==> src/rtl/mvm_ctrl.sv <==
// Command sequencer for the mvm crossbar unit: turns LOAD_WT / RUN_MVM / LOAD_RUN
// commands into registered mvm strobes, counts passes, times out mvm_done, returns a tagged response.
module mvm_ctrl #(
   parameter int PROG_CYCLES = 2,
   parameter int TIMEOUT     = 1024,
   parameter int CNT_W       = 11,
   parameter int ITER_W      = 4
) (
   input  logic              clk,
   input  logic              reset,
   input  logic              cmd_valid,
   output logic              cmd_ready,
   input  logic [1:0]        cmd_op,
   input  logic [ITER_W-1:0] cmd_iter,
   input  logic [3:0]        cmd_tag,
   output logic              mvm_reset,
   output logic              reset_wt,
   output logic              prog_wt,
   output logic              mvm_start,
   input  logic              mvm_done,
   output logic [ITER_W-1:0] in_sel,
   output logic              busy,
   output logic              rsp_valid,
   input  logic              rsp_ready,
   output logic [3:0]        rsp_tag,
   output logic              rsp_err
);

   localparam logic [1:0] OP_NOP      = 2'b00;
   localparam logic [1:0] OP_LOAD_WT  = 2'b01;
   localparam logic [1:0] OP_RUN_MVM  = 2'b10;
   localparam logic [1:0] OP_LOAD_RUN = 2'b11;

   localparam logic [CNT_W-1:0] PROG_LAST = CNT_W'(PROG_CYCLES - 1);
   localparam logic [CNT_W-1:0] TO_LAST   = CNT_W'(TIMEOUT - 1);

   typedef enum logic [2:0] {
      IDLE,
      WT_CLR,
      WT_PROG,
      MVM_RST,
      MVM_RUN,
      MVM_WAIT,
      RESP
   } state_t;

   state_t              state_reg, state_next;
   logic [1:0]          op_reg, op_next;
   logic [ITER_W-1:0]   iter_reg, iter_next;
   logic [3:0]          tag_reg, tag_next;
   logic [ITER_W-1:0]   in_sel_reg, in_sel_next;
   logic [CNT_W-1:0]    cnt_reg, cnt_next;
   logic                err_reg, err_next;
   logic                abort;

   logic                mvm_reset_reg, reset_wt_reg, prog_wt_reg, mvm_start_reg;

   always_ff @(posedge clk or negedge reset) begin
      if (!reset) begin
         state_reg     <= IDLE;
         op_reg        <= OP_NOP;
         iter_reg      <= '0;
         tag_reg       <= '0;
         in_sel_reg    <= '0;
         cnt_reg       <= '0;
         err_reg       <= 1'b0;
         mvm_reset_reg <= 1'b0;
         reset_wt_reg  <= 1'b0;
         prog_wt_reg   <= 1'b0;
         mvm_start_reg <= 1'b0;
      end else begin
         state_reg     <= state_next;
         op_reg        <= op_next;
         iter_reg      <= iter_next;
         tag_reg       <= tag_next;
         in_sel_reg    <= in_sel_next;
         cnt_reg       <= cnt_next;
         err_reg       <= err_next;
         // Strobes are flops decoded from the next state, so mvm sees no combinational input path.
         mvm_reset_reg <= (state_next == WT_CLR) || (state_next == MVM_RST) || abort;
         reset_wt_reg  <= (state_next == WT_CLR);
         prog_wt_reg   <= (state_next == WT_PROG);
         mvm_start_reg <= (state_next == MVM_RUN);
      end
   end

   always_comb begin
      state_next  = state_reg;
      op_next     = op_reg;
      iter_next   = iter_reg;
      tag_next    = tag_reg;
      in_sel_next = in_sel_reg;
      cnt_next    = cnt_reg;
      err_next    = err_reg;
      abort       = 1'b0;

      case (state_reg)
         IDLE: begin
            if (cmd_valid) begin
               op_next     = cmd_op;
               iter_next   = cmd_iter;
               tag_next    = cmd_tag;
               in_sel_next = '0;
               cnt_next    = '0;
               err_next    = 1'b0;
               case (cmd_op)
                  OP_LOAD_WT, OP_LOAD_RUN: state_next = WT_CLR;
                  OP_RUN_MVM:              state_next = MVM_RST;
                  default:                 state_next = RESP;
               endcase
            end
         end
         WT_CLR: begin
            cnt_next   = '0;
            state_next = WT_PROG;
         end
         WT_PROG: begin
            if (cnt_reg == PROG_LAST) begin
               cnt_next   = '0;
               state_next = (op_reg == OP_LOAD_RUN) ? MVM_RST : RESP;
            end else begin
               cnt_next = cnt_reg + 1'b1;
            end
         end
         MVM_RST: state_next = MVM_RUN;
         MVM_RUN: begin
            cnt_next   = '0;
            state_next = MVM_WAIT;
         end
         MVM_WAIT: begin
            // done is checked before the timeout so a done on the last wait cycle still succeeds
            if (mvm_done) begin
               if (in_sel_reg == iter_reg) begin
                  err_next   = 1'b0;
                  state_next = RESP;
               end else begin
                  in_sel_next = in_sel_reg + 1'b1;
                  state_next  = MVM_RST;
               end
            end else if (cnt_reg == TO_LAST) begin
               err_next   = 1'b1;
               abort      = 1'b1;
               state_next = RESP;
            end else begin
               cnt_next = cnt_reg + 1'b1;
            end
         end
         RESP: begin
            if (rsp_ready) state_next = IDLE;
         end
         default: state_next = IDLE;
      endcase
   end

   assign cmd_ready = (state_reg == IDLE);
   assign busy      = (state_reg != IDLE);
   assign rsp_valid = (state_reg == RESP);
   assign rsp_tag   = tag_reg;
   assign rsp_err   = err_reg;
   assign in_sel    = in_sel_reg;
   assign mvm_reset = mvm_reset_reg;
   assign reset_wt  = reset_wt_reg;
   assign prog_wt   = prog_wt_reg;
   assign mvm_start = mvm_start_reg;

endmodule

==> config.mk <==
export PLATFORM = asap7
export DESIGN_NAME = mvm_ctrl
export DESIGN_NICKNAME = d
export VERILOG_FILES = /design/src/rtl/mvm_ctrl.sv
export SDC_FILE = /design/constraint.sdc
export NUM_CORES = 1
export LEC_CHECK = 0
export BUFFER_PORTS_ARGS = -buffer_cell BUFx2_ASAP7_75t_R
export CORE_MARGIN = 1.5
export CORE_UTILIZATION = 53
export CORNER = TC
export CTS_BUF_LIST = BUFx8_ASAP7_75t_R
export DETAILED_ROUTE_END_ITERATION = 6
export PLACE_DENSITY = 0.82
export SLEW_MARGIN = 20
export SYNTH_ARGS = -nofsm -noshare
export SYNTH_HDL_FRONTEND = slang
export SYNTH_SLANG_ARGS = --single-unit
==> constraint.sdc <==
# times in ps, capacitances in fF
create_clock -name clk -period 342 [get_ports clk]
set_clock_uncertainty 15 [all_clocks]
set_input_delay 102.6 -clock clk [delete_from_list [all_inputs] [get_ports clk]]
set_output_delay 102.6 -clock clk [all_outputs]
set_load 10 [all_outputs]
**Word-level counts from Yosys, hierarchy flattened**

Cells that the tools add are included.

- $add $sub $neg: 2
- Multiplexer cells: 26
- Equal/unequal tests: 24
- Reduce and logical (&&, ||, !) cells: 12

Operators with widths:

| operator | count |
|---|---|
| $mux W11 | 4 |
| $pmux W11 S4 | 1 |
| $mux W3 | 7 |
| $pmux W3 S7 | 1 |
| $eq A3 B2 Y1 const B | 4 |
| $eq A3 B3 Y1 const B | 4 |
| $mux W4 | 3 |
| $reduce_and A4 Y1 | 3 |
| $add A11 B1 Y11 const B | 1 |
| $eq A11 B1 Y1 const B | 1 |
| $eq A11 B10 Y1 const B | 1 |
| $ne A2 B2 Y1 const B | 5 |
| $pmux W4 S2 | 1 |
| $mux W1 | 7 |
| $eq A2 B2 Y1 const B | 3 |
| $eq A3 B1 Y1 const B | 2 |
| $ne A3 B3 Y1 const B | 2 |
| $pmux W3 S2 | 1 |
| $add A4 B1 Y4 const B | 1 |
| $eq A4 B4 Y1 | 1 |
| $reduce_bool A4 Y1 | 1 |
| $reduce_or A2 Y1 | 2 |
| $logic_not A3 Y1 | 1 |
| $reduce_bool A3 Y1 | 1 |
| other kinds (5) | 6 |

- Output and inout bits: 16
- Register bits: 33
- Logic and storage cells: 75

**Longest topological paths before layout**

Gate-level depths: netlist of run 1.

- Word-level depth: 8
- Gate-level depth with buffers: 7

**Worst setup path before layout of run 1**

Ideal clock, no wire load.

- Kind: reg2reg
- From: register cnt_reg[1]
- To: register cnt_reg[7]
- Required time: 300.1 ps
- Period minus slack after synthesis: 350.4 ps
- Stages on the path, launching flop included: 7
- Buffers on the path: 1
- Slack: -8.4 ps
- Data arrival time: 308.5 ps
- Path through: DFFASRHQNx1 -> OR5x2 -> OR4x1 -> BUFx6f -> OR3x2 -> OA211x2 -> OAI22x1

- Longest elaborated chain between the ends: 4
- Elaborated cells on any way between the ends: 9

Ends and longest elaborated chain:

| what | line | source |
|---|---|---|
| start: declaration | 52 | `logic [CNT_W-1:0] cnt_reg, cnt_next;` |
| start signal: assignment | 77 | `cnt_reg <= cnt_next;` |
| $add A11 B1 Y11 | 122, 145 |  |
| $mux W11 | 140 | `end else if (cnt_reg == TO_LAST) begin` |
| $mux W11 | 132 | `if (mvm_done) begin` |
| $pmux W11 S4 | 97 | `case (state_reg)` |

Parallel ways exist; a longest one is shown, timed or not. The select of a mux whose other input is x is not followed.
A chain may end at the register's enable or synchronous reset.

**Worst setup path in the final report of run 1**

- From: register state_reg[2]
- To: output port busy

- Longest elaborated chain between the ends: 1

Ends and longest elaborated chain:

| what | line | source |
|---|---|---|
| start: declaration | 47 | `state_t state_reg, state_next;` |
| start signal: assignment | 72 | `state_reg <= state_next;` |
| $reduce_bool A3 Y1 | 156 | `assign busy = (state_reg != IDLE);` |
| end: declaration | 22 | `output logic busy,` |

No other way between the ends.

==> metrics.txt, run 1 <==
Commonest cells post-synth=DFFASRHQNx1_ASAP7_75t_R (33), INVx1_ASAP7_75t_R (30), AND3x1_ASAP7_75t_R (16), AO21x1_ASAP7_75t_R (13); number of CTS-inserted buffers=5; worst min-delay path category=reg -> reg; synthesized-area fraction occupied by and/or/nand/nor cells=0.231; TritonCTS sink count=33; area added between synthesis and finish=25.8%; routed wirelength normalized by instance count=1.59 µm; share of layout cells above drive strength 1=0.344; Internal Power=0.346 mW; Crit Path Class=reg -> out; share of flip-flops with an asynchronous set or reset=1.00; full die area=106 µm²; switching fraction of total power=0.444; Max Freq=3000 MHz; P per Cell Area=17,600 nW/µm²; combined area of all synthesized cells=28.1 µm²; launching point of the worst reg2reg path=state_reg[2]; post-route minimum period=333 ps; hpwl dp=409 µm; Hold Path Origin=rsp_err; ANT cells=0; area of the core=50.8 µm²; CTS tree=built; adder-cell share of the synthesized area=0; total of warnings raised by yosys=1; ranking of synthesized cells by area=DFFASRHQNx1_ASAP7_75t_R (44%), AND3x1_ASAP7_75t_R (5.0%), INVx1_ASAP7_75t_R (4.7%); M2 wire length=183 µm; Initial Utilization=0.554; mean area per synthesized cell=0.139 µm²; Post-Syn Instances=202; worst-margin pin slew=142 ps; number of flip-flops in the largest register=11; count of hold-fix buffers inserted at cts=0; Longest Clk Path Bufs=2; clock latency of the later-clocked register in the worst-skew pair=47 ps; clock transition at the registers of the reported paths=15 ps; worst setup path startpoint=state_reg[2]; kind of end point of the critical path=output pin; Max Cap Violations=0; worst max-slew margin expressed relative to the limit=0.555; Peak supply drop=3.96 mV; Yosys top cell by area=DFFASRHQNx1_ASAP7_75t_R; combinational family with the most area after synthesis=simple AND/OR/NAND/NOR gates; data arrival time at the worst-slack endpoint=215 ps; logic gate share of total power=0.595; largest driver fanout on the critical path=10; std cell rows=26; final number of setup-violating endpoints=0; Final Hold Fails=0; vias per cell=6.42; drt total wl=530 µm; overall routing resource usage=0.0612; total count of max-transition violations in the final report=0; Compound-Gate Fraction of Synth Area=0.217; flop and latch count out of synthesis=33; synthesized-area fraction occupied by xor and xnor cells=0.0342; IO Count=31; first-pass detailed-route iteration total=4; Clk Tree Root Cell=BUFx8_ASAP7_75t_R; total of buffers placed on input and output ports=30; routed vias=2,145; clock share of power=0.152; worst path required time=224 ps; Antenna Nets Post-Route=0; Iter 0 DRT Violations=61; pre-CTS worst setup slack=14.2 ps; Overall Power=0.623 mW; reported net switching power=0.277 mW; sequential-to-total area share from yosys stat=0.445; dominant synthesized flop cell=DFFASRHQNx1_ASAP7_75t_R; wire length of the first global-routing pass=864 µm; final weighted congestion in routability-driven placement=0.525; DIE HEIGHT=10.3 µm; M3 wire length=262 µm; fin nets=296; level count of the clock H-tree=2; setup slack of the critical path after layout=9.01 ps; post-detailed-route DRC marker count=0; library cell with the highest instance count after synthesis=DFFASRHQNx1_ASAP7_75t_R; leakage component of the power=25.5 nW; share of Yosys cell area claimed by the top area cell type=0.445; horizontal die dimension=10.3 µm; Unique masters post-synth=29; pin count of the biggest net entering global routing=34; number of inserted filler cells in the final layout=264; result of the run=finished clean; DR WL M4=55 µm; overflow left after global routing=0; sequential cell fraction of total power=0.253; final clock period utilization by the worst path=0.974; worst hold slack=43.3 ps; unrepaired setup endpoints after global routing=false; sort of element at the start of the critical path=register; number of global-route vias before repair=1,958
-- routing by layer --
| layer | GRT usage | share of wire | vias up |
|---|---|---|---|
| M7 | 0 | 0 | - |
| M6 | 0 | 0 | 0 |
| M5 | 0.0254 | 0.055 | 0 |
| M4 | 0.0242 | 0.10 | 30 |
| M3 | 0.123 | 0.49 | 129 |
| M2 | 0.126 | 0.35 | 1164 |
| M1 | - | - | 822 |
-- timing repair --
item	in CTS	in global routing
pin swaps	0	0
endpoints found under the setup margin	3	2
setup buffers	4	1
resized for setup	2	1
-- through the flow --
stage,cells,utilization,area [µm²],TNS (ps)
floorplan,234,-,29.5,-26.7
global placement,321,0.664,33.7,0
detailed placement,321,0.664,33.7,0
CTS,333,0.695,35.3,0
global route,334,0.697,35.4,0
finish,334,0.697,35.4,0
-- final timing paths --
path	cells past startpoint	endpoint	slack (ps)
min in group asynchronous	1	cnt_reg[5]	65
hold reg to reg	1	rsp_err	43
setup / recovery	3	busy	9
hold / removal	1	rsp_err	43
setup reg to reg	6	cnt_reg[6]	16
max in group asynchronous	1	op_reg[1]	219
-- power by group through the flow --
stage | Clock, mW | Combinational, mW | Sequential (mW)
detailed placement | 0 | 0.350 | 0.164
finish | 0.0947 | 0.371 | 0.158
global placement | 0 | 0.348 | 0.164
global route | 0.0998 | 0.383 | 0.160
floorplan | 0 | 0.299 | 0.160
CTS | 0.0961 | 0.366 | 0.159
-- cell type report --
class / count / area, µm² / area share
clock buffer: 5 / 0.875 / 0.0247
clock inverter: 3 / 0.204 / 0.00577
inverter: 30 / 1.33 / 0.0375
multi-input combinational: 129 / 13.7 / 0.386
sequential: 33 / 12.5 / 0.354
tap: 52 / 1.52 / 0.0429
tie: 33 / 1.44 / 0.0408
timing repair buffer: 49 / 3.85 / 0.109
-- critical path, stage by stage (launching register included) --
cell	delay [ps]
DFFASRHQNx1_ASAP7_75t_R	75
AND3x4_ASAP7_75t_R	42
INVx1_ASAP7_75t_R	11
BUFx2_ASAP7_75t_R	37
-- kinds of logic after synthesis --
kind of cell / after synthesis
simple gates: 70
compound gates: 53
buf+inv: 39
flops: 33
xor+xnor: 6
other cells: 1
-- cell usage in the layout, fill, tap and decap left out, types with 2 or more instances in the layout --
master,synthesis,routed
DFFASRHQNx1_ASAP7_75t_R,33,33
TIEHIx1_ASAP7_75t_R,1,33
BUFx2_ASAP7_75t_R,8,30
INVx1_ASAP7_75t_R,30,29
BUFx3_ASAP7_75t_R,0,19
AND3x1_ASAP7_75t_R,16,15
AO21x1_ASAP7_75t_R,13,13
NOR2x1_ASAP7_75t_R,12,12
NAND2x1_ASAP7_75t_R,12,12
OA21x2_ASAP7_75t_R,9,9
OA211x2_ASAP7_75t_R,9,9
AND2x2_ASAP7_75t_R,8,8
OAI22x1_ASAP7_75t_R,8,8
OR3x1_ASAP7_75t_R,6,6
OAI21x1_ASAP7_75t_R,5,5
BUFx8_ASAP7_75t_R,0,5
AO32x1_ASAP7_75t_R,4,4
XOR2x2_ASAP7_75t_R,4,4
AND4x1_ASAP7_75t_R,4,4
OR2x2_ASAP7_75t_R,3,3
INVx2_ASAP7_75t_R,0,2
OR4x1_ASAP7_75t_R,2,2
OR3x2_ASAP7_75t_R,2,2
AO221x1_ASAP7_75t_R,2,2
AOI211x1_ASAP7_75t_R,2,2
NOR3x1_ASAP7_75t_R,2,2
XNOR2x2_ASAP7_75t_R,2,2
INVx3_ASAP7_75t_R,0,2
Power figures use the tool's default switching activity.
==> run 2, diff against run 1 <==
- clock period: 342 -> 280 ps (I/O delays scaled with it)
==> metrics.txt, run 2 (synthesized netlist as in run 1, its figures left out) <==
final clock period utilization by the worst path=1.11; overall routing resource usage=0.0692 (+0.00796); fin nets=332 (+12%); worst path required time=181 ps (-43 ps); worst min-delay path category=reg -> reg; full die area=106 µm² (unchanged); P per Cell Area=22,400 nW/µm² (+27%); area of the core=50.8 µm² (unchanged); share of layout cells above drive strength 1=0.443 (+0.0994); final number of setup-violating endpoints=19 (+19); Max Freq=3220 MHz; Storage cell area=12.5 µm² (unchanged); TritonCTS sink count=33 (unchanged); final weighted congestion in routability-driven placement=0.519 (-1.1%); number of flip-flops in the largest register=11 (unchanged); top library cells by usage in the layout, fill and taps aside=BUFx3_ASAP7_75t_R (51), DFFASRHQNx1_ASAP7_75t_R (33), TIEHIx1_ASAP7_75t_R (33), INVx1_ASAP7_75t_R (26), BUFx2_ASAP7_75t_R (24); Final Hold Fails=0 (unchanged); count of hold-fix buffers inserted at cts=0 (unchanged); Hold Crit Depth=1 (unchanged); data arrival time at the worst-slack endpoint=211 ps (-4 ps); number of CTS-inserted buffers=5 (unchanged); Antenna Nets Post-Route=0 (unchanged); first-pass detailed-route iteration total=4 (unchanged); drt total wl=661 µm (+25%); sort of element at the start of the critical path=register; routed vias=2,407 (+12%); total count of max-transition violations in the final report=0 (unchanged); Iter 0 DRT Violations=34 (-44%); most common library cell in the layout ignoring fill and taps=BUFx3_ASAP7_75t_R; post-route minimum period=310 ps; critical path's largest stage delay=72 ps (-3 ps); CTS tree=built; pre-CTS worst setup slack=-26.7 ps (-40.9 ps); final core utilization=0.788 (+0.0918); clock latency of the later-clocked register in the worst-skew pair=47 ps (about the same); post-detailed-route DRC marker count=0 (unchanged); number of inserted filler cells in the final layout=220 (-17%); overflow left after global routing=0 (unchanged); number of global-route vias before repair=2,071 (+5.8%); largest driver fanout on the critical path=3 (-7); DR WL M4=81 µm (+47%); Clk Tree Root Cell=BUFx8_ASAP7_75t_R; total of buffers placed on input and output ports=30 (unchanged); pin count of the biggest net entering global routing=34 (unchanged); DIE HEIGHT=10.3 µm (unchanged); routed wirelength normalized by instance count=1.79 µm (+13%); Longest Clk Path Bufs=2 (unchanged); Peak supply drop=6.14 mV (+55%); IO Count=31 (unchanged); violations in the final reports=negative setup slack; std cell rows=26 (unchanged); Overall Power=0.899 mW (+44%); worst reg2reg path depth=6 (unchanged); cell at the slowest stage of the critical path=DFFASRHQNx1_ASAP7_75t_R; Crit Path Class=reg -> out; area added between synthesis and finish=42.3%; level count of the clock H-tree=2 (unchanged); M2 wire length=220 µm (+20%); worst path cell trace=BUFx3 -> INVx2 -> AND3x1 -> BUFx6f; result of the run=finished, violations left; worst max-slew margin expressed relative to the limit=0.547 (-0.00766); leakage component of the power=33.7 nW (+32%); M3 wire length=335 µm (+28%); worst-margin pin slew=145 ps (+2.45 ps); horizontal die dimension=10.3 µm (unchanged); unrepaired setup endpoints after global routing=true; setup slack of the critical path after layout=-30.1 ps (-39.1 ps); Initial Utilization=0.554 (unchanged); ANT cells=0 (unchanged); Max Cap Violations=0 (unchanged); area of the multi-input gates=14.3 µm² (+4.7%); clock transition at the registers of the reported paths=14 ps (about the same); hpwl dp=436 µm (+6.6%); wire length of the first global-routing pass=972 µm (+13%); vias per cell=6.51 (+1.3%); kind of end point of the critical path=output pin
-- run 2: cell types whose count changed in the layout (fill, tap and decap cells not counted), sizes merged --
cell  delta
INV      -2
OR3      +1
BUF     +37
-- run 2: area by class of cell --
class,instances,share of cell area
clock inverters,1,0.00146
flip-flops and latches,33,0.312
clock buffers,7,0.0306
inverters,30,0.0346
tie cells,33,0.0360
repair buffers,84,0.190
well taps,52,0.0379
multi-input cells,130,0.357
-- run 2: per-layer routing --
| metal | share of wire | track usage |
|---|---|---|
| M4 | 0.12 | 0.0246 |
| M3 | 0.51 | 0.141 |
| M5 | 0.036 | 0.0204 |
| M2 | 0.33 | 0.150 |
| M7 | 0 | 0 |
| M6 | 0 | 0 |
-- run 2: power by group --
part / leakage [nW] / switching [mW] / internal [mW]
clock network: 1.72 / 0.0488 / 0.0852
registers: 5.14 / 0.0257 / 0.167
logic: 26.9 / 0.297 / 0.275
-- run 2: path summary, 6_finish.rpt --
path	from	slack (ps)	end
setup / recovery	state_reg[2]	-30	rsp_valid
hold / removal	rsp_err	42	rsp_err
setup reg to reg	cnt_reg[3]	-29	mvm_reset
hold reg to reg	rsp_err	42	rsp_err
max in group asynchronous	reset	174	in_sel[1]
min in group asynchronous	reset	46	cnt_reg[1]
-- run 2: worst max-delay path, delay by kind of cell, from the launching register on --
| family | cells | cell delay, ps |
|---|---|---|
| buffers and inverters | 3 | 63 |
| flip-flops | 1 | 72 |
| AND/OR/NAND/NOR | 1 | 27 |
-- run 2: stage by stage --
step                hold slack (ps)  std cells  area, µm²  TNS (ps)
detailed placement             42.5        347       36.1      -259
floorplan                      39.7        234       29.6      -748
global placement               41.0        347       36.1      -220
CTS                            42.2        363       38.6      -258
finish                         42.0        370       40.1      -295
global route                   41.8        370       40.1      -386
-- run 2: timing repair --
action,CTS,global route
setup buffers,8,6
gates cloned,0,1
pin swaps,16,17
endpoints found under the setup margin,19,29
resized for setup,17,15
==> run 3, diff against run 2 <==
- CORE_UTILIZATION: 53 -> 30
- PLACE_DENSITY: 0.82 -> 0.54
==> metrics.txt, run 3 (synthesized netlist as in run 1, its figures left out) <==
pin count of the biggest net entering global routing=34 (unchanged); setup slack of the critical path after layout=-32.6 ps (-2.47 ps); total count of max-transition violations in the final report=0 (unchanged); CTS tree=built; Longest Clk Path Bufs=2 (unchanged); horizontal die dimension=12.7 µm (+23%); worst path required time=181 ps (about the same); violations in the final reports=negative setup slack; unrepaired setup endpoints after global routing=true; reg-to-reg slack, setup=-26 ps (+4 ps); clock transition at the registers of the reported paths=16 ps (about the same); largest driver fanout on the critical path=4 (+1); worst min-delay path category=reg -> reg; total of buffers placed on input and output ports=30 (unchanged); overall routing resource usage=0.0476 (-0.0216); worst-margin pin slew=145 ps (+0.484 ps); Crit Path Class=reg -> out; post-route minimum period=313 ps (+2.47 ps); accumulated negative setup slack=-301 ps (-6.15 ps); Max Cap Violations=0 (unchanged); first-pass detailed-route iteration total=4 (unchanged); leakage component of the power=35.0 nW (+3.6%); number of flip-flops in the largest register=11 (unchanged); final number of setup-violating endpoints=19 (unchanged); share of layout cells above drive strength 1=0.448 (+0.00488); P per Cell Area=21,600 nW/µm² (-3.5%); data arrival time at the worst-slack endpoint=214 ps (+2 ps); DIE HEIGHT=12.7 µm (+23%); Antenna Nets Post-Route=0 (unchanged); final clock period utilization by the worst path=1.12 (+0.00883); ANT cells=0 (unchanged); post-detailed-route DRC marker count=0 (unchanged); level count of the clock H-tree=2 (unchanged); number of global-route vias before repair=2,141 (+3.4%); TritonCTS sink count=33 (unchanged); wire length of the first global-routing pass=998 µm (+2.7%); sort of element at the start of the critical path=register; Max Freq=3200 MHz (-0.79%); result of the run=finished, violations left; top library cells by usage in the layout, fill and taps aside=BUFx3_ASAP7_75t_R (50), DFFASRHQNx1_ASAP7_75t_R (33), TIEHIx1_ASAP7_75t_R (33), INVx1_ASAP7_75t_R (24), BUFx2_ASAP7_75t_R (22); overflow left after global routing=0 (unchanged); area of the core=91.3 µm² (+80%); std cell rows=35 (+35%); Clk Tree Root Cell=BUFx8_ASAP7_75t_R; area added between synthesis and finish=45.4%; number of CTS-inserted buffers=5 (unchanged); IO Count=31 (unchanged); worst max-slew margin expressed relative to the limit=0.546 (-0.00151); hpwl dp=462 µm (+6.0%); routed vias=2,283 (-5.2%); final weighted congestion in routability-driven placement=0.534 (+2.9%); fin nets=333 (+0.30%); Initial Utilization=0.308 (-0.246); final cell area excluding filler cells=40.9 µm² (+2.1%); full die area=161 µm² (+52%); kind of end point of the critical path=output pin; clock latency of the later-clocked register in the worst-skew pair=48 ps (about the same); routed wirelength normalized by instance count=1.57 µm (-12%); most common library cell in the layout ignoring fill and taps=BUFx3_ASAP7_75t_R; drt total wl=610 µm (-7.7%); placed instance area=37.4 µm² (+3.5%); Peak supply drop=5.84 mV (-4.8%); vias per cell=5.87 (-9.8%); Final Hold Fails=0 (unchanged); Iter 0 DRT Violations=49 (+44%)
[run 3: repair_timing]
item	in CTS	in global routing
endpoints found under the setup margin	27	24
pin swaps	12	11
gates resized for setup	25	17
setup buffers	5	4
hold buffers	0	0
cloned	1	0
[run 3: power by group]
group	internal, mW	leakage (nW)	switching [mW]
Clock	0.0642	1.40	0.0515
Combinational	0.286	28.4	0.293
Sequential	0.166	5.14	0.0250
[run 3: layout make-up]
cell class / count / area [µm²]
clock buffer: 5 / 0.875
tie: 33 / 1.44
fill: 502 / 50.4
tap: 70 / 2.04
clock inverter: 3 / 0.204
sequential: 33 / 12.5
multi-input combinational: 130 / 14.3
timing repair buffer: 85 / 8.11
inverter: 30 / 1.44
[run 3: final timing paths]
check | cells past startpoint | end | from
max in group asynchronous | 1 | cnt_reg[0] | reset
hold / removal | 1 | rsp_err | rsp_err
setup / recovery | 4 | rsp_valid | state_reg[1]
setup reg to reg | 6 | mvm_reset | cnt_reg[4]
hold reg to reg | 1 | rsp_err | rsp_err
min in group asynchronous | 1 | rsp_tag[0] | reset
[run 3: critical path, stage by stage, from the launching register on]
cell and delay (ps):
DFFASRHQNx1_ASAP7_75t_R 76, INVx2_ASAP7_75t_R 21, BUFx6f_ASAP7_75t_R 20, AND3x4_ASAP7_75t_R 28
BUFx12f_ASAP7_75t_R 20
[run 3: stage by stage]
stage | power (mW) | util | setup WS (ps) | hold WS [ps] | cells
2_1_floorplan | 0.566 | - | -66.0 | 39.7 | 234
3_3_place_gp | 0.705 | 0.409 | -24.8 | 40.9 | 372
3_5_place_dp | 0.707 | 0.409 | -27.1 | 41.8 | 372
4_1_cts | 0.861 | 0.435 | -35.2 | 40.6 | 386
5_1_grt | 0.919 | 0.448 | -39.5 | 39.5 | 389
6_report | 0.886 | 0.448 | -32.6 | 41.0 | 389
[run 3: per-layer routing]
layer	GRT usage	share of wire	routed length [µm]	vias to the layer above
M2	0.102	0.39	238	1267
M3	0.0936	0.49	297	91
M1	-	-	-	897
M7	0	0	0	-
M4	0.0149	0.064	39	28
M5	0.0221	0.056	34	0
M6	0	0	0	0
